[config.mk]
export PLATFORM = asap7
export DESIGN_NAME = chan_err_inj
export DESIGN_NICKNAME = d
export VERILOG_FILES = /design/src/rtl/chan_pkg.sv /design/src/rtl/lfsr8.sv /design/src/rtl/chan_err_inj.sv
export SDC_FILE = /design/constraint.sdc
export NUM_CORES = 1
export LEC_CHECK = 0
export ABC_AREA = 1
export BUFFER_PORTS_ARGS = -buffer_cell BUFx2_ASAP7_75t_R
export CAP_MARGIN = 40
export CELL_PAD_IN_SITES_DETAIL_PLACEMENT = 1
export CELL_PAD_IN_SITES_GLOBAL_PLACEMENT = 2
export CORE_MARGIN = 0.75
export CORE_UTILIZATION = 33
export CORNER = TC
export DETAILED_ROUTE_END_ITERATION = 16
export GPL_TIMING_DRIVEN = 0
export PLACE_DENSITY = 0.88
export SYNTH_ARGS = -nofsm -noshare
export SYNTH_HDL_FRONTEND = slang
export SYNTH_SLANG_ARGS = --single-unit
[constraint.sdc]
# times in ps, capacitances in fF
create_clock -name clk -period 530 [get_ports clk]
set_clock_uncertainty 15 [all_clocks]
set_input_delay 79.5 -clock clk [delete_from_list [all_inputs] [get_ports clk]]
set_output_delay 79.5 -clock clk [all_outputs]
set_load 10 [all_outputs]
[src/rtl/chan_pkg.sv]
`default_nettype none
// ============================================================================
// Module   : chan_pkg
// Brief    : Shared types, constants and helpers for the channel error
//            injector (mode and FSM encodings, LFSR taps, popcount).
// Revision : 1.0 - initial release
// ============================================================================
package chan_pkg;

  // Injection mode as presented on mode_i; 2'b11 is handled as off
  typedef enum logic [1:0] {
    MODE_OFF = 2'b00,
    MODE_PER = 2'b01,
    MODE_RND = 2'b10
  } mode_e;

  // Burst FSM states
  typedef enum logic [0:0] {
    CLEAN = 1'b0,
    BURST = 1'b1
  } state_e;

  // Galois right-shift taps for x^8+x^6+x^5+x^4+1
  localparam logic [7:0] c_lfsr_taps = 8'hB8;

  // Number of set bits in a word of up to 32 bits
  function automatic logic [5:0] popcount(input logic [31:0] v);
    logic [5:0] n;
    n = '0;
    for (int i = 0; i < 32; i++) begin
      n = n + {5'b0, v[i]};
    end
    return n;
  endfunction

endpackage
`default_nettype wire

[src/rtl/lfsr8.sv]
`default_nettype none
// ============================================================================
// Module   : lfsr8
// Brief    : 8-bit Galois LFSR with synchronous load-to-seed and step enable.
// Revision : 1.0 - initial release
// ============================================================================
module lfsr8 #(
  parameter logic [7:0] LFSR_SEED = 8'hA5
) (
  input  logic       clk,
  input  logic       rst,
  input  logic       load_i,
  input  logic       step_i,
  output logic [7:0] lfsr_o
);
  import chan_pkg::*;

  logic [7:0] r_lfsr;
  logic [7:0] w_next;

  // Shift right and fold the taps back in when a one falls out of bit 0
  always_comb begin
    w_next = r_lfsr >> 1;
    if (r_lfsr[0]) begin
      w_next = (r_lfsr >> 1) ^ c_lfsr_taps;
    end
  end

  // Load has priority so a clear always lands on the seed
  always_ff @(posedge clk or negedge rst) begin
    if (!rst) begin
      r_lfsr <= LFSR_SEED;
    end else if (load_i) begin
      r_lfsr <= LFSR_SEED;
    end else if (step_i) begin
      r_lfsr <= w_next;
    end
  end

  assign lfsr_o = r_lfsr;

endmodule
`default_nettype wire

[src/rtl/chan_err_inj.sv]
`default_nettype none
// ============================================================================
// Module   : chan_err_inj
// Brief    : Noisy-channel model. Corrupts W-bit code symbols with periodic
//            or LFSR-random error bursts, reports the flipped bits and counts
//            injected bit errors over a programmable symbol window.
// Revision : 1.0 - initial release
// ============================================================================
module chan_err_inj #(
  parameter int         W           = 2,
  parameter int         PERIOD_LOG2 = 3,
  parameter int         MAX_BURST   = 4,
  parameter int         CNT_W       = 16,
  parameter logic [7:0] LFSR_SEED   = 8'hA5
) (
  input  logic                           clk,
  input  logic                           rst,
  input  logic                           clear_i,
  input  logic                           valid_i,
  input  logic [W-1:0]                   sym_i,
  input  logic [1:0]                     mode_i,
  input  logic [$clog2(MAX_BURST+1)-1:0] burst_len_i,
  input  logic [W-1:0]                   err_mask_i,
  input  logic [PERIOD_LOG2-1:0]         offset_i,
  input  logic [7:0]                     thresh_i,
  input  logic [CNT_W-1:0]               win_len_i,
  output logic                           valid_o,
  output logic [W-1:0]                   sym_o,
  output logic [W-1:0]                   err_o,
  output logic [CNT_W-1:0]               bad_bit_ct_o,
  output logic [CNT_W-1:0]               sym_ct_o,
  output logic                           win_done_o
);
  import chan_pkg::*;

  localparam int               c_burst_w = $clog2(MAX_BURST + 1);
  localparam logic [CNT_W-1:0] c_cnt_max = '1;

  // Burst FSM and symbol phase
  state_e                 r_state;
  logic [c_burst_w-1:0]   r_rem;
  logic [PERIOD_LOG2-1:0] r_phase;

  // Registered outputs and window bookkeeping
  logic                   r_valid;
  logic [W-1:0]           r_sym;
  logic [W-1:0]           r_err;
  logic [CNT_W-1:0]       r_bad;
  logic [CNT_W-1:0]       r_sym_ct;
  logic                   r_win_done;
  logic                   r_frozen;

  // Combinational decode
  logic [7:0]             w_lfsr;
  logic                   w_mode_on;
  logic                   w_trig;
  logic                   w_corrupt;
  logic [W-1:0]           w_err;
  logic [31:0]            w_err_ext;
  logic [5:0]             w_pc;
  logic [CNT_W-1:0]       w_sym_ct_next;
  logic [CNT_W:0]         w_bad_sum;
  logic [CNT_W-1:0]       w_bad_next;

  // The LFSR advances once per accepted symbol and is reseeded by clear
  lfsr8 #(
    .LFSR_SEED (LFSR_SEED)
  ) u_lfsr (
    .clk    (clk),
    .rst    (rst),
    .load_i (clear_i),
    .step_i (valid_i),
    .lfsr_o (w_lfsr)
  );

  // Trigger decode and the error pattern applied to the current symbol
  always_comb begin
    w_mode_on = (mode_i == MODE_PER) || (mode_i == MODE_RND);
    w_trig    = 1'b0;
    if (mode_i == MODE_PER) begin
      w_trig = (r_phase == offset_i);
    end else if (mode_i == MODE_RND) begin
      w_trig = (w_lfsr < thresh_i);
    end
    // An active burst keeps corrupting regardless of new triggers; a forced
    // off mode overrides everything for this very symbol.
    w_corrupt = w_mode_on &&
                ((r_state == BURST) || (w_trig && (burst_len_i != '0)));
    w_err     = w_corrupt ? err_mask_i : '0;
    w_err_ext = '0;
    w_err_ext[W-1:0] = w_err;
    w_pc      = popcount(w_err_ext);
  end

  // Saturating next values for both window counters
  always_comb begin
    w_sym_ct_next = (r_sym_ct == c_cnt_max) ? r_sym_ct : r_sym_ct + 1'b1;
    w_bad_sum     = {1'b0, r_bad} + (CNT_W+1)'(w_pc);
    w_bad_next    = w_bad_sum[CNT_W] ? c_cnt_max : w_bad_sum[CNT_W-1:0];
  end

  // Burst FSM: remaining count is latched at burst start so later changes
  // to burst_len_i do not stretch or cut an active burst
  always_ff @(posedge clk or negedge rst) begin
    if (!rst) begin
      r_state <= CLEAN;
      r_rem   <= '0;
      r_phase <= '0;
    end else if (clear_i) begin
      r_state <= CLEAN;
      r_rem   <= '0;
      r_phase <= '0;
    end else if (valid_i) begin
      r_phase <= r_phase + 1'b1;
      if (!w_mode_on) begin
        r_state <= CLEAN;
        r_rem   <= '0;
      end else begin
        case (r_state)
          CLEAN: begin
            if (w_trig && (burst_len_i != '0)) begin
              r_rem   <= burst_len_i - 1'b1;
              r_state <= (burst_len_i == c_burst_w'(1)) ? CLEAN : BURST;
            end
          end
          BURST: begin
            r_rem <= r_rem - 1'b1;
            if (r_rem == c_burst_w'(1)) begin
              r_state <= CLEAN;
            end
          end
          default: r_state <= CLEAN;
        endcase
      end
    end
  end

  // Output symbol path: one-cycle latency, symbol and error hold when idle
  always_ff @(posedge clk or negedge rst) begin
    if (!rst) begin
      r_valid <= 1'b0;
      r_sym   <= '0;
      r_err   <= '0;
    end else if (clear_i) begin
      r_valid <= 1'b0;
      r_sym   <= '0;
      r_err   <= '0;
    end else begin
      r_valid <= valid_i;
      if (valid_i) begin
        r_sym <= sym_i ^ w_err;
        r_err <= w_err;
      end
    end
  end

  // Window counters: freeze on completion, pulse done alongside valid_o
  always_ff @(posedge clk or negedge rst) begin
    if (!rst) begin
      r_sym_ct   <= '0;
      r_bad      <= '0;
      r_frozen   <= 1'b0;
      r_win_done <= 1'b0;
    end else if (clear_i) begin
      r_sym_ct   <= '0;
      r_bad      <= '0;
      r_frozen   <= 1'b0;
      r_win_done <= 1'b0;
    end else begin
      r_win_done <= 1'b0;
      if (valid_i && !r_frozen) begin
        r_sym_ct <= w_sym_ct_next;
        r_bad    <= w_bad_next;
        if ((win_len_i != '0) && (w_sym_ct_next == win_len_i)) begin
          r_frozen   <= 1'b1;
          r_win_done <= 1'b1;
        end
      end
    end
  end

  assign valid_o      = r_valid;
  assign sym_o        = r_sym;
  assign err_o        = r_err;
  assign bad_bit_ct_o = r_bad;
  assign sym_ct_o     = r_sym_ct;
  assign win_done_o   = r_win_done;

endmodule
`default_nettype wire
After elaboration in Yosys (flattened, before gate mapping)
Index checks and enable logic that the tools add are counted.
{"block": "totals", "ff_bits": 54, "latchBits": 0, "ram_bits": 0, "rom_bits": 0, "in_bits": 40, "out_inout_bits": 38, "wordCells": 80, "n_memories": 0}
{"block": "classes", "add_sub_neg": 6, "n_mul": 0, "div": 0, "order_cmp": 1, "n_eq_ne": 8, "n_shift": 0, "muxes": 37, "n_bitwise": 3, "reduce_logical": 14}
{"cell": "16-bit 2-to-1 mux", "n": 6}
{"cell": "8-bit 2-to-1 mux", "n": 3}
{"cell": "3-bit 2-to-1 mux", "n": 6}
{"cell": "16-bit by 2-bit adder with 17-bit output", "n": 1}
{"cell": "16-bit by 1-bit adder with 16-bit output, second input constant", "n": 1}
{"cell": "16-bit equality test", "n": 1}
{"cell": "16-bit equality test, second input constant", "n": 1}
{"cell": "16-bit nonzero test", "n": 1}
{"cell": "1-bit 2-to-1 mux", "n": 15}
{"cell": "2-bit 2-to-1 mux", "n": 5}
{"cell": "8-bit less-than comparator", "n": 1}
{"cell": "3-bit by 1-bit equality test with 1-bit output, second input constant", "n": 2}
{"cell": "3-bit one-hot mux with 2 select lines", "n": 1}
{"cell": "2-bit nonzero test", "n": 3}
{"cell": "3-bit by 1-bit subtractor with 3-bit output, second input constant", "n": 2}
{"cell": "1-bit logical AND", "n": 4}
{"cell": "4-bit != test, second input constant", "n": 1}
{"cell": "3-bit NOT with 4-bit output", "n": 1}
{"cell": "2-bit AND reduction", "n": 2}
{"cell": "3-bit by 1-bit adder with 3-bit output, second input constant", "n": 1}
{"cell": "3-bit equality test", "n": 1}
{"cell": "3-bit nonzero test", "n": 1}
{"cell": "1-bit by 1-bit adder with 2-bit output", "n": 1}
{"cell": "2-bit by 1-bit equality test with 1-bit output, second input constant", "n": 1}
{"cell": "other kinds (6)", "n": 7}

Logic depth before layout (Yosys ltp)
Gate-level depths: netlist of the first run.
{"block": "depth", "ltp_word": 12, "ltp_mapped": 21, "ltp_nobuf": 20}

Hierarchy
From an unflattened synthesis of the first run, not the netlist that was laid out.
{"block": "unflattened", "cells_unflattened": 486, "hier_area_um2": 60.828}
{"mod": "chan_err_inj", "n_inst": 1, "cells_per_inst": 445, "area_each_um2": 54.646, "seq_area_each_um2": 17.438}
{"mod": "lfsr8", "n_inst": 1, "cells_per_inst": 41, "area_each_um2": 6.182, "seq_area_each_um2": 3.033}

Least setup slack after synthesis of the first run
Ideal clock, no wire load.
{"block": "synth_timing", "path_kind": "reg-to-reg", "startpoint": "register u_lfsr.r_lfsr[7] (netlist: u_lfsr.lfsr_o[7])", "endpoint": "register r_bad[6] (netlist: bad_bit_ct_o[6])", "setup_time_ps": 28.2, "arrival_ps": 546.2, "t_required_ps": 486.8, "setup_slack_ps": -59.5, "stages_incl_launch_ff": 21, "n_path_buf": 1, "period_less_slack_ps": 589.5, "cell_sequence": "DFFASRHQNx1 OR2x2 NAND2x1 AO21x1 AOI21x1 OAI21x1 AOI21x1 OAI21x1 INVx1 NAND2x1 INVx1 FAx1 NOR2x1 AND3x1 AND3x1 AND3x1 AND2x2 NAND2x1 BUFx4f AO21x1 OAI21x1"}
{"block": "synth_via", "elab_chain_cells": 12}
{"element": "start, declared", "line": "lfsr8.sv:18", "source": "logic [7:0] r_lfsr;"}
{"element": "start signal, assigned", "line": "lfsr8.sv:36", "source": "r_lfsr <= w_next;"}
{"element": "8-bit less-than comparator", "line": "chan_err_inj.sv:83", "source": "w_trig = (w_lfsr < thresh_i);"}
{"element": "1-bit 2-to-1 mux", "line": "chan_err_inj.sv:82", "source": "end else if (mode_i == MODE_RND) begin"}
{"element": "1-bit 2-to-1 mux", "line": "chan_err_inj.sv:80", "source": "if (mode_i == MODE_PER) begin"}
{"element": "1-bit logical AND", "line": "chan_err_inj.sv:88", "source": "((r_state == BURST) || (w_trig && (burst_len_i != '0)));"}
{"element": "1-bit logical OR", "line": "chan_err_inj.sv:88"}
{"element": "1-bit logical AND", "line": "chan_err_inj.sv:87", "source": "w_corrupt = w_mode_on &&"}
{"element": "2-bit 2-to-1 mux", "line": "chan_err_inj.sv:89", "source": "w_err = w_corrupt ? err_mask_i : '0;"}
{"element": "1-bit by 1-bit adder with 2-bit output", "line": "chan_pkg.sv:31", "source": "n = n + {5'b0, v[i]};"}
{"element": "16-bit by 2-bit adder with 17-bit output", "line": "chan_err_inj.sv:98", "source": "w_bad_sum = {1'b0, r_bad} + (CNT_W+1)'(w_pc);"}
{"element": "16-bit 2-to-1 mux", "line": "chan_err_inj.sv:99", "source": "w_bad_next = w_bad_sum[CNT_W] ? c_cnt_max : w_bad_sum[CNT_W-1:0];"}
{"element": "16-bit 2-to-1 mux", "line": "chan_err_inj.sv:171", "source": "if (valid_i && !r_frozen) begin"}
{"element": "16-bit 2-to-1 mux", "line": "chan_err_inj.sv:164", "source": "end else if (clear_i) begin"}
{"element": "end signal, assigned", "line": "chan_err_inj.sv:173", "source": "r_bad <= w_bad_next;"}
{"element": "end, declared", "line": "chan_err_inj.sv:48", "source": "logic [CNT_W-1:0] r_bad;"}
No other way between the ends. The select of a mux whose other input is x is not followed.
A chain may end at the register's enable or synchronous reset.

Worst setup path in the final report of the first run
{"block": "layout_timing", "startpoint": "register u_lfsr.r_lfsr[6] (netlist: u_lfsr.lfsr_o[6])", "endpoint": "register r_bad[8] (netlist: bad_bit_ct_o[8])"}
The elaborated chain is that of the path after synthesis.

==> results of run 1 <==
-- layer usage --
| layer | part of all wire | vias up | GRT usage |
|---|---|---|---|
| M5 | 0.030 | 0 | 0.0203 |
| M7 | 0 | - | 0 |
| M1 | - | 1755 | - |
| M3 | 0.52 | 199 | 0.166 |
| M4 | 0.060 | 49 | 0.0200 |
| M2 | 0.39 | 2564 | 0.167 |
| M6 | 0 | 0 | 0 |
-- final timing paths --
kind | from | endpoint | slack [ps] | depth (start not counted)
worst max-delay path | u_lfsr.lfsr_o[6] | bad_bit_ct_o[8] | 4 | 20
worst min-delay path | rst | valid_o | 16 | 2
worst max register to register | u_lfsr.lfsr_o[6] | bad_bit_ct_o[8] | 4 | 20
worst min register to register | bad_bit_ct_o[9] | bad_bit_ct_o[9] | 42 | 1
max in group asynchronous | rst | u_lfsr.lfsr_o[5] | 364 | 4
min in group clk | clear_i | sym_ct_o[15] | 22 | 2
-- cell usage in the layout (no fill, tap or decap), drive strengths merged --
cell / instances
TIEHI: 54
AND5: 1
OR4: 2
NOR2: 57
MAJ: 1
AND3: 10
OAI21: 30
NOR3: 1
AOI21: 14
NAND3: 7
AO21: 11
OR2: 6
AO22: 6
AND4: 4
NAND2: 53
OA21: 16
BUF: 118
AOI22: 7
OA211: 2
OR3: 3
AND2: 19
OA31: 1
INV: 92
FA: 1
OAI22: 11
AO32: 18
DFFASRHQN: 54
XNOR2: 10
XOR2: 12
-- what timing repair did --
item | 4_1_cts | 5_1_grt
hold endpoints to repair | 0 | 3
pin swaps | 10 | 11
resized for setup | 5 | 2
endpoints found under the setup margin | 16 | 15
hold buffers | 0 | 1
cloned | 1 | 0
setup buffers | 13 | 7
-- report_power, final --
group	total [mW]	switching (mW)	internal [mW]	leakage, nW
combinational	0.0565	0.0328	0.0236	48.8
sequential	0.0789	0.00337	0.0755	8.02
clock	0.0740	0.0416	0.0324	1.24
total	0.209	0.0778	0.131	58.1
-- registers in the layout (all words and copies together) (netlist names) --
register,count
win_done_o,1
bad_bit_ct_o,16
err_o,2
u_lfsr.lfsr_o,8
valid_o,1
sym_o,2
r_state,1
r_frozen,1
sym_ct_o,16
r_phase,3
r_rem,3
-- per-stage QoR --
step / utilization / setup TNS (ps) / cell area [µm²] / hold WS (ps)
after detailed placement: 0.398 / -915 / 69.9 / 43.3
after floorplan: - / -131 / 61.5 / 37.8
after global routing: 0.418 / -157 / 73.5 / 12.4
after global placement: 0.398 / -840 / 69.9 / 42.1
final: 0.418 / 0 / 73.5 / 15.8
after CTS: 0.411 / 0 / 72.2 / 20.6
-- layout make-up --
class | instances | area [µm²]
buffer | 11 | 0.977
sequential | 54 | 20.5
multi-input combinational | 303 | 33.8
inverter | 91 | 4.08
tie | 54 | 2.36
clock buffer | 7 | 0.889
fill | 1162 | 102
tap | 98 | 2.86
clock inverter | 1 | 0.0875
timing repair buffer | 100 | 8.06
-- cells by family after synthesis --
family | after synthesis | synth area share
AO/OA/AOI/OAI | 116 | 0.233
XOR/XNOR | 22 | 0.0604
adder cells (fa/ha/maj) | 2 | 0.00572
buffers and inverters | 102 | 0.0848
flip-flops | 54 | 0.349
other | 1 | 0.000746
AND/OR/NAND/NOR | 163 | 0.266
==> results.sh, run 1 <==
export IMPL_grt_pass1_wl_mm=2.21
export IMPL_min_period_ps=526
export IMPL_cp_max_fo=7
export IMPL_drt_first_pass_iters=4
export IMPL_antenna_cells=0
export IMPL_synthTopCellsByArea="DFFASRHQNx1 35%, NOR2x1 8.1%, NAND2x1 6.9%"
export IMPL_cp_start_kind="flip-flop"
export IMPL_power_uw=209
export IMPL_critPathKind="flip-flop to flip-flop"
export IMPL_finalHoldViolCount=0
export IMPL_finalNonFillerCells=719
export IMPL_power_density_nw_per_um2=2850
export IMPL_end_kind="flip-flop"
export IMPL_io_buffers=76
export IMPL_fmax_mhz=1900
export IMPL_maxCapViolCount=0
export IMPL_path_buf_inv=4
export IMPL_p_leak_nw=58.1
export IMPL_dieArea_um2=220
export IMPL_wl_m4_um=83
export IMPL_avgSynthCellArea_um2=0.128
export IMPL_yosysMostFrequentCell="INVx1"
export IMPL_detail_route_vias_per_cell=6.35
export IMPL_area_delta_synth_final_pct=25.4
export IMPL_drt_initial_drc_count=56
export IMPL_synth_area_um2=58.7
export IMPL_track_usage=0.0773
export IMPL_critical_path_slowest_cell="DFFASRHQNx1"
export IMPL_max_slew_margin_rel=0.662
export IMPL_m3_wirelength_um=716
export IMPL_synth_top_area_cell="DFFASRHQNx1"
export IMPL_wl_mm=1.39
export IMPL_cts_root_buffer="BUFx4"
export IMPL_setup_viol=0
export IMPL_dp_slack_ps=-69.3
export IMPL_wire_per_inst_um=1.93
export IMPL_cp_data_arrival_time_ps=571
export IMPL_tightest_slew_ps=108
export IMPL_grt_pass1_vias=4584
export IMPL_die_w_um=14.8
export IMPL_num_vias=4567
export IMPL_die_height_um=14.8
export IMPL_clk_pin_slew_ps=33
export IMPL_fin_crit_sh=0.993
export IMPL_drv_slew=0
export IMPL_grt_max_degree=55
export IMPL_syn_inst=460
export IMPL_yosysWarnings=1
export IMPL_layout_nets=661
export IMPL_ys_seq_elements=54
export IMPL_synth_top_area_share=0.349
export IMPL_drive_gt1_frac=0.335
export IMPL_m2Wirelength_um=543
export IMPL_yosysSeqAreaShare=0.349
export IMPL_status="complete, no violations"
export IMPL_cpLargestDelayFamily="simple AND/OR/NAND/NOR gates"
export IMPL_ys_async_sr_fraction=1.00
export IMPL_gp_congestion=0.524
export IMPL_vdd_drop_max_mv=1.26
export IMPL_cts_buffers=5
export IMPL_cts_sinks=54
export IMPL_row_count=49
export IMPL_io_pins=78
export IMPL_hold_class="input port to async pin"
export IMPL_drcViolationCount=0
export IMPL_htreeDepth=2
export IMPL_cts_tree="done"
export IMPL_overflow=0
export IMPL_timing_final_ws_setup_ps=3.93
export IMPL_crit_required_ps=575
export IMPL_start_util=0.334
export IMPL_rsz0062_at_grt="yes"
export IMPL_netlist_top_cells_count="87 x INVx1, 54 x DFFASRHQNx1, 54 x NOR2x1, 46 x NAND2x1, 30 x OAI21x1"
export IMPL_dp_cells=687
export IMPL_clk_latency_ps=63
export IMPL_coreArea_um2=176
export IMPL_clk_path_buf_depth=2
export IMPL_cp_cell_sequence="OR2x2 -> AND4x1 -> NAND2x1 -> OAI21x1 -> AOI21x1 -> OAI21x1 -> INVx2 -> NAND2x2 -> INVx2 -> FAx1 -> NOR2x1 -> AND3x4 -> AND3x4 -> AND3x4 -> AND2x4 -> NAND2x2 -> BUFx6f -> OAI21x1 -> AOI22x1 -> INVx1"
export IMPL_cp_slowest_stage_delay_ps=74
export IMPL_ant_nets=0
export IMPL_dpl_hpwl_mm=1.07
export IMPL_netlist_cell_type_count=37
export IMPL_synth_flop_cell="DFFASRHQNx1"
No activity file was read; power rests on OpenSTA's default activity.
==> run 2, diff against run 1 <==
--- a/config.mk
+++ b/config.mk
@@ -8,7 +8,7 @@
 export ABC_AREA = 1
 export BUFFER_PORTS_ARGS = -buffer_cell BUFx2_ASAP7_75t_R
 export CAP_MARGIN = 40
-export CELL_PAD_IN_SITES_DETAIL_PLACEMENT = 1
+export CELL_PAD_IN_SITES_DETAIL_PLACEMENT = 0
 export CELL_PAD_IN_SITES_GLOBAL_PLACEMENT = 2
 export CORE_MARGIN = 0.75
 export CORE_UTILIZATION = 33
==> run 2 against run 1 <==
Worst setup slack worse by 2.4 ps. Non-clock buffer count is the same. Final area down 0.22%. Final cell count did not move. Total power fell by 5.9%. Clock-buffer cell count unchanged. First-iteration DRC count up 21%. Combinational power hardly changed. Global-route usage decreased by 0.51 points. Sequential share of layout area is 0.061 points higher. Sequential cell count did not move. Sequential power about the same. Highest routed layer unchanged. Largest power group unchanged.
==> results.sh, run 2 (same netlist as run 1, synthesis figures left out) <==
export IMPL_vdd_drop_max_mv=1.11
export IMPL_p_int_uw=121
export IMPL_drcViolationCount=0
export IMPL_antenna_cells=0
export IMPL_max_slew_margin_rel=0.663
export IMPL_cts_buffers=5
export IMPL_finalNonFillerCells=719
export IMPL_wl_mm=1.29
export IMPL_row_count=49
export IMPL_cpLargestDelayFamily="simple AND/OR/NAND/NOR gates"
export IMPL_dp_cells=687
export IMPL_die_height_um=14.8
export IMPL_drive_gt1_frac=0.335
export IMPL_grt_max_degree=55
export IMPL_wire_per_inst_um=1.79
export IMPL_cp_cell_sequence="OR2x2 -> AND4x1 -> NAND2x1 -> OAI21x1 -> AOI21x1 -> OAI21x1 -> INVx2 -> NAND2x2 -> INVx2 -> FAx1 -> NOR2x1 -> AND3x4 -> AND3x4 -> AND3x4 -> AND2x4 -> NAND2x2 -> BUFx6f -> OAI21x1 -> AOI22x1 -> INVx1"
export IMPL_critical_path_slowest_cell="DFFASRHQNx1"
export IMPL_cp_max_fo=7
export IMPL_switching_share=0.385
export IMPL_cp_data_arrival_time_ps=572
export IMPL_tightest_slew_ps=108
export IMPL_overflow=0
export IMPL_layout_nets=661
export IMPL_combPwrFrac=0.285
export IMPL_critPathKind="flip-flop to flip-flop"
export IMPL_grt_pass1_wl_mm=2.07
export IMPL_start_util=0.334
export IMPL_dieArea_um2=220
export IMPL_drv_slew=0
export IMPL_drt_initial_drc_count=68
export IMPL_detail_route_vias_per_cell=6.26
export IMPL_clk_path_buf_depth=2
export IMPL_hold_class="input port to async pin"
export IMPL_layout_commonest_cell="BUFx2"
export IMPL_dp_slack_ps=-66.9
export IMPL_maxCapViolCount=0
export IMPL_clk_pin_slew_ps=30
export IMPL_grt_pass1_vias=4340
export IMPL_cts_tree="done"
export IMPL_fin_area_um2=73.4
export IMPL_rsz0062_at_grt="yes"
export IMPL_whs_ps=16.6
export IMPL_drt_first_pass_iters=4
export IMPL_track_usage=0.0722
export IMPL_min_period_ps=528
export IMPL_seq_power_share=0.400
export IMPL_final_cell_mix="86 x BUFx2, 84 x INVx1, 54 x NOR2x1, 54 x DFFASRHQNx1, 54 x TIEHIx1"
export IMPL_power_density_nw_per_um2=2680
export IMPL_end_kind="flip-flop"
export IMPL_postPlaceCellArea_um2=69.9
export IMPL_dpl_hpwl_um=979
export IMPL_gp_congestion=0.524
export IMPL_htreeDepth=2
export IMPL_io_buffers=76
export IMPL_ant_nets=0
export IMPL_timing_final_ws_setup_ps=1.53
export IMPL_crit_required_ps=573
export IMPL_switchingPower_uw=75.9
export IMPL_status="complete, no violations"
export IMPL_path_buf_inv=4
export IMPL_cts_sinks=54
export IMPL_cp_start_kind="flip-flop"
export IMPL_cts_root_buffer="BUFx4"
export IMPL_fmax_mhz=1890
export IMPL_clk_latency_ps=63
export IMPL_die_w_um=14.8
export IMPL_cp_slowest_stage_delay_ps=73
export IMPL_finalHoldViolCount=0
export IMPL_setup_viol=0
export IMPL_io_pins=78
export IMPL_coreArea_um2=176
export IMPL_fin_crit_sh=0.997
export IMPL_num_vias=4504
export IMPL_power_uw=197
export IMPL_p_leak_nw=57.8
export IMPL_area_delta_synth_final_pct=25.1
export IMPL_pwr_share_clk=0.314
==> run 2: cell count changes in the layout (fill, tap and decap cells not counted) <==
cell	previous run	this run
BUFx10	1	0
INVx4	1	0
BUFx8	1	0
INVx3	0	1
BUFx12	1	0
BUFx2	84	86
BUFx16f	1	2
==> run 2: cell type report <==
| type | instances | area, µm² |
|---|---|---|
| Fill cell | 935 | 102 |
| Multi-Input combinational cell | 303 | 33.8 |
| Sequential cell | 54 | 20.5 |
| Timing Repair Buffer | 100 | 8.15 |
| Inverter | 91 | 4.08 |
| Tap cell | 98 | 2.86 |
| Tie cell | 54 | 2.36 |
| Buffer | 11 | 0.977 |
| Clock buffer | 7 | 0.656 |
| Clock inverter | 1 | 0.0729 |
==> run 2: final timing paths <==
kind	slack, ps	end	cells past startpoint	startpoint
worst max-delay path	2	bad_bit_ct_o[8]	20	u_lfsr.lfsr_o[6]
worst min-delay path	17	sym_o[1]	2	rst
worst max register to register	2	bad_bit_ct_o[8]	20	u_lfsr.lfsr_o[6]
worst min register to register	42	bad_bit_ct_o[4]	1	bad_bit_ct_o[4]
max in group asynchronous	407	u_lfsr.lfsr_o[5]	3	rst
min in group clk	23	sym_ct_o[15]	2	clear_i
==> run 2: worst register-to-register path: stages, from the launching register on <==
cell and delay (ps):
DFFASRHQNx1 73, OR2x2 30, AND4x1 38, NAND2x1 14, OAI21x1 20, AOI21x1 18
OAI21x1 23, INVx2 20, NAND2x2 19, INVx2 11, FAx1 31, NOR2x1 24
AND3x4 30, AND3x4 28, AND3x4 30, AND2x4 22, NAND2x2 17, BUFx6f 24
OAI21x1 13, AOI22x1 15, INVx1 11
==> run 2: through the flow <==
step	setup TNS, ps	utilization
global route	-136	0.418
global placement	-840	0.398
floorplan	-131	-
detailed placement	-870	0.398
CTS	0	0.409
finish	0	0.418
==> run 2: timing repair <==
item                                    4_1_cts  5_1_grt
gates cloned                                  1        0
resized for setup                             5        3
pin swaps                                     8       10
endpoints found under the setup margin       16       14
hold endpoints to repair                      0        6
hold buffers                                  0        1
setup buffers                                12        8
==> run 2: power by group through the flow <==
stage                     combinational [mW]  clock [mW]  sequential [mW]
final                                 0.0562      0.0619           0.0788
after global routing                  0.0593      0.0668           0.0791
after CTS                             0.0534      0.0635           0.0790
after detailed placement              0.0511           0           0.0821
after global placement                0.0507           0           0.0819
after floorplan                       0.0378           0           0.0814
==> run 2: routing by layer <==
layer / share of wire / vias to the layer above / global-route usage / wire length (µm)
M1: - / 1755 / - / -
M2: 0.41 / 2502 / 0.171 / 532
M3: 0.49 / 197 / 0.144 / 633
M4: 0.070 / 50 / 0.0205 / 90
M5: 0.025 / 0 / 0.0151 / 32
M6: 0 / 0 / 0 / 0
M7: 0 / - / 0 / 0
==> run 3, diff against run 2 <==
--- a/config.mk
+++ b/config.mk
@@ -10,6 +10,7 @@
 export CAP_MARGIN = 40
 export CELL_PAD_IN_SITES_DETAIL_PLACEMENT = 0
 export CELL_PAD_IN_SITES_GLOBAL_PLACEMENT = 2
+export CORE_ASPECT_RATIO = 1.2
 export CORE_MARGIN = 0.75
 export CORE_UTILIZATION = 33
 export CORNER = TC
==> run 3 against run 2 <==
Via count down 0.75%. Combinational power hardly changed. Maximum frequency rose by 0.56%. First-iteration DRC count down 1.5%. Clock-buffer cell count down 1. Global-route usage rose by 0.22 points. Final cell count up 1.3%. Sequential share of layout area is 0.099 points lower.
==> results.sh, run 3 (same netlist as run 1, synthesis figures left out) <==
export IMPL_status="complete, no violations"
export IMPL_path_buf_inv=3
export IMPL_critPathKind="flip-flop to flip-flop"
export IMPL_fillCellCount=947
export IMPL_m2Wirelength_um=461
export IMPL_die_w_um=13.7
export IMPL_seq_power_share=0.387
export IMPL_gp_congestion=0.516
export IMPL_fin_crit_sh=0.992
export IMPL_min_period_ps=526
export IMPL_cts_root_buffer="BUFx4"
export IMPL_p_int_uw=125
export IMPL_postPlaceCellArea_um2=70.1
export IMPL_end_kind="flip-flop"
export IMPL_drt_initial_drc_count=67
export IMPL_clk_latency_ps=62
export IMPL_clk_path_buf_depth=2
export IMPL_p_leak_nw=57.9
export IMPL_crit_top_cell="AND3x4"
export IMPL_wl_mm=1.28
export IMPL_cp_cell_sequence="OR2x2 -> AND4x1 -> NAND2x1 -> OAI21x1 -> AOI21x1 -> OAI21x1 -> INVx2 -> NAND2x2 -> INVx2 -> FAx1 -> NOR2x1 -> AND3x4 -> AND3x4 -> AND3x4 -> AND2x4 -> NAND2x2 -> BUFx6f -> OA21x2 -> OAI22x1"
export IMPL_dp_cells=695
export IMPL_whs_ps=17.8
export IMPL_antenna_cells=0
export IMPL_wire_per_inst_um=1.76
export IMPL_drt_first_pass_iters=3
export IMPL_drv_slew=0
export IMPL_critical_path_slowest_cell="DFFASRHQNx1"
export IMPL_timing_final_ws_setup_ps=4.48
export IMPL_switchingPower_uw=78.7
export IMPL_finalNonFillerCells=728
export IMPL_grt_max_degree=55
export IMPL_track_usage=0.0743
export IMPL_cpLargestDelayFamily="simple AND/OR/NAND/NOR gates"
export IMPL_dieArea_um2=220
export IMPL_row_count=53
export IMPL_hold_class="input port to async pin"
export IMPL_power_density_nw_per_um2=2760
export IMPL_area_delta_synth_final_pct=25.6
export IMPL_detail_route_vias_per_cell=6.14
export IMPL_cts_sinks=54
export IMPL_crit_required_ps=572
export IMPL_combPwrFrac=0.275
export IMPL_dp_slack_ps=-68.3
export IMPL_overflow=0
export IMPL_grt_pass1_wl_mm=2.08
export IMPL_layout_nets=662
export IMPL_maxCapViolCount=0
export IMPL_io_buffers=76
export IMPL_final_cell_mix="84 x INVx1, 83 x BUFx2, 54 x NOR2x1, 54 x DFFASRHQNx1, 54 x TIEHIx1"
export IMPL_cts_tree="done"
export IMPL_pwr_share_clk=0.338
export IMPL_cp_data_arrival_time_ps=567
export IMPL_finalHoldViolCount=0
export IMPL_io_pins=78
export IMPL_coreArea_um2=174
export IMPL_ant_nets=0
export IMPL_clk_pin_slew_ps=31
export IMPL_max_slew_margin_rel=0.591
export IMPL_drive_gt1_frac=0.336
export IMPL_cp_start_kind="flip-flop"
export IMPL_setup_viol=0
export IMPL_cts_buffers=5
export IMPL_switching_share=0.387
export IMPL_die_height_um=16.1
export IMPL_post_route_util=0.424
export IMPL_grt_pass1_vias=4473
export IMPL_fin_area_um2=73.6
export IMPL_rsz0062_at_grt="yes"
export IMPL_m3_wirelength_um=679
export IMPL_fin_setup_tns_ps=0
export IMPL_cp_max_fo=5
export IMPL_dpl_hpwl_um=993
export IMPL_htreeDepth=2
export IMPL_drcViolationCount=0
export IMPL_vdd_drop_max_mv=1.10
export IMPL_tightest_slew_ps=131
export IMPL_cp_slowest_stage_delay_ps=75
export IMPL_num_vias=4470
export IMPL_layout_commonest_cell="INVx1"
export IMPL_power_uw=204
export IMPL_fmax_mhz=1900
export IMPL_start_util=0.337
export IMPL_wl_m4_um=103
run 3: cell count changes in the layout (fill, tap and decap cells not counted), sizes merged:
cell  change
INV       +1
run 3: power groups by stage:
stage / sequential [mW] / clock (mW) / combinational (mW)
floorplan: 0.0814 / 0 / 0.0378
global placement: 0.0819 / 0 / 0.0507
detailed placement: 0.0820 / 0 / 0.0512
CTS: 0.0788 / 0.0706 / 0.0541
global route: 0.0789 / 0.0738 / 0.0592
finish: 0.0788 / 0.0688 / 0.0560
run 3: routing by layer:
| metal | global-route usage | part of all wire |
|---|---|---|
| M2 | 0.156 | 0.36 |
| M6 | 0 | 0 |
| M5 | 0.0205 | 0.031 |
| M7 | 0 | 0 |
| M3 | 0.161 | 0.53 |
| M4 | 0.0221 | 0.080 |
run 3: cell type report:
cell class                 count  area [µm²]  area share
tie                           54        2.36      0.0321
clock buffer                   6       0.685     0.00931
timing repair buffer         101        8.02       0.109
buffer                        11       0.977      0.0133
sequential                    54        20.5       0.278
clock inverter                 2       0.204     0.00277
tap                          106        3.09      0.0420
inverter                      91        4.08      0.0554
multi-input combinational    303        33.8       0.458
run 3: repair_timing:
| item | in CTS | in global routing |
|---|---|---|
| pin swaps | 9 | 9 |
| gates resized for setup | 6 | 2 |
| hold buffers | 0 | 0 |
| setup buffers | 14 | 9 |
| gates cloned | 1 | 0 |
| setup endpoints to repair | 16 | 14 |
run 3: worst reg2reg max path: stages (launching register included):
cell	delay (ps)
DFFASRHQNx1	75
OR2x2	31
AND4x1	36
NAND2x1	13
OAI21x1	18
AOI21x1	18
OAI21x1	21
INVx2	19
NAND2x2	19
INVx2	12
FAx1	30
NOR2x1	24
AND3x4	33
AND3x4	27
AND3x4	29
AND2x4	23
NAND2x2	17
BUFx6f	26
OA21x2	25
OAI22x1	12
run 3: worst paths after layout:
path / from / end / slack (ps) / depth (start not counted)
max in group asynchronous: rst / u_lfsr.lfsr_o[7] / 384 / 2
worst min-delay path: rst / bad_bit_ct_o[5] / 18 / 1
worst max-delay path: u_lfsr.lfsr_o[6] / bad_bit_ct_o[9] / 4 / 19
min in group clk: clear_i / sym_ct_o[15] / 24 / 2
worst max register to register: u_lfsr.lfsr_o[6] / bad_bit_ct_o[9] / 4 / 19
worst min register to register: bad_bit_ct_o[3] / bad_bit_ct_o[3] / 42 / 1
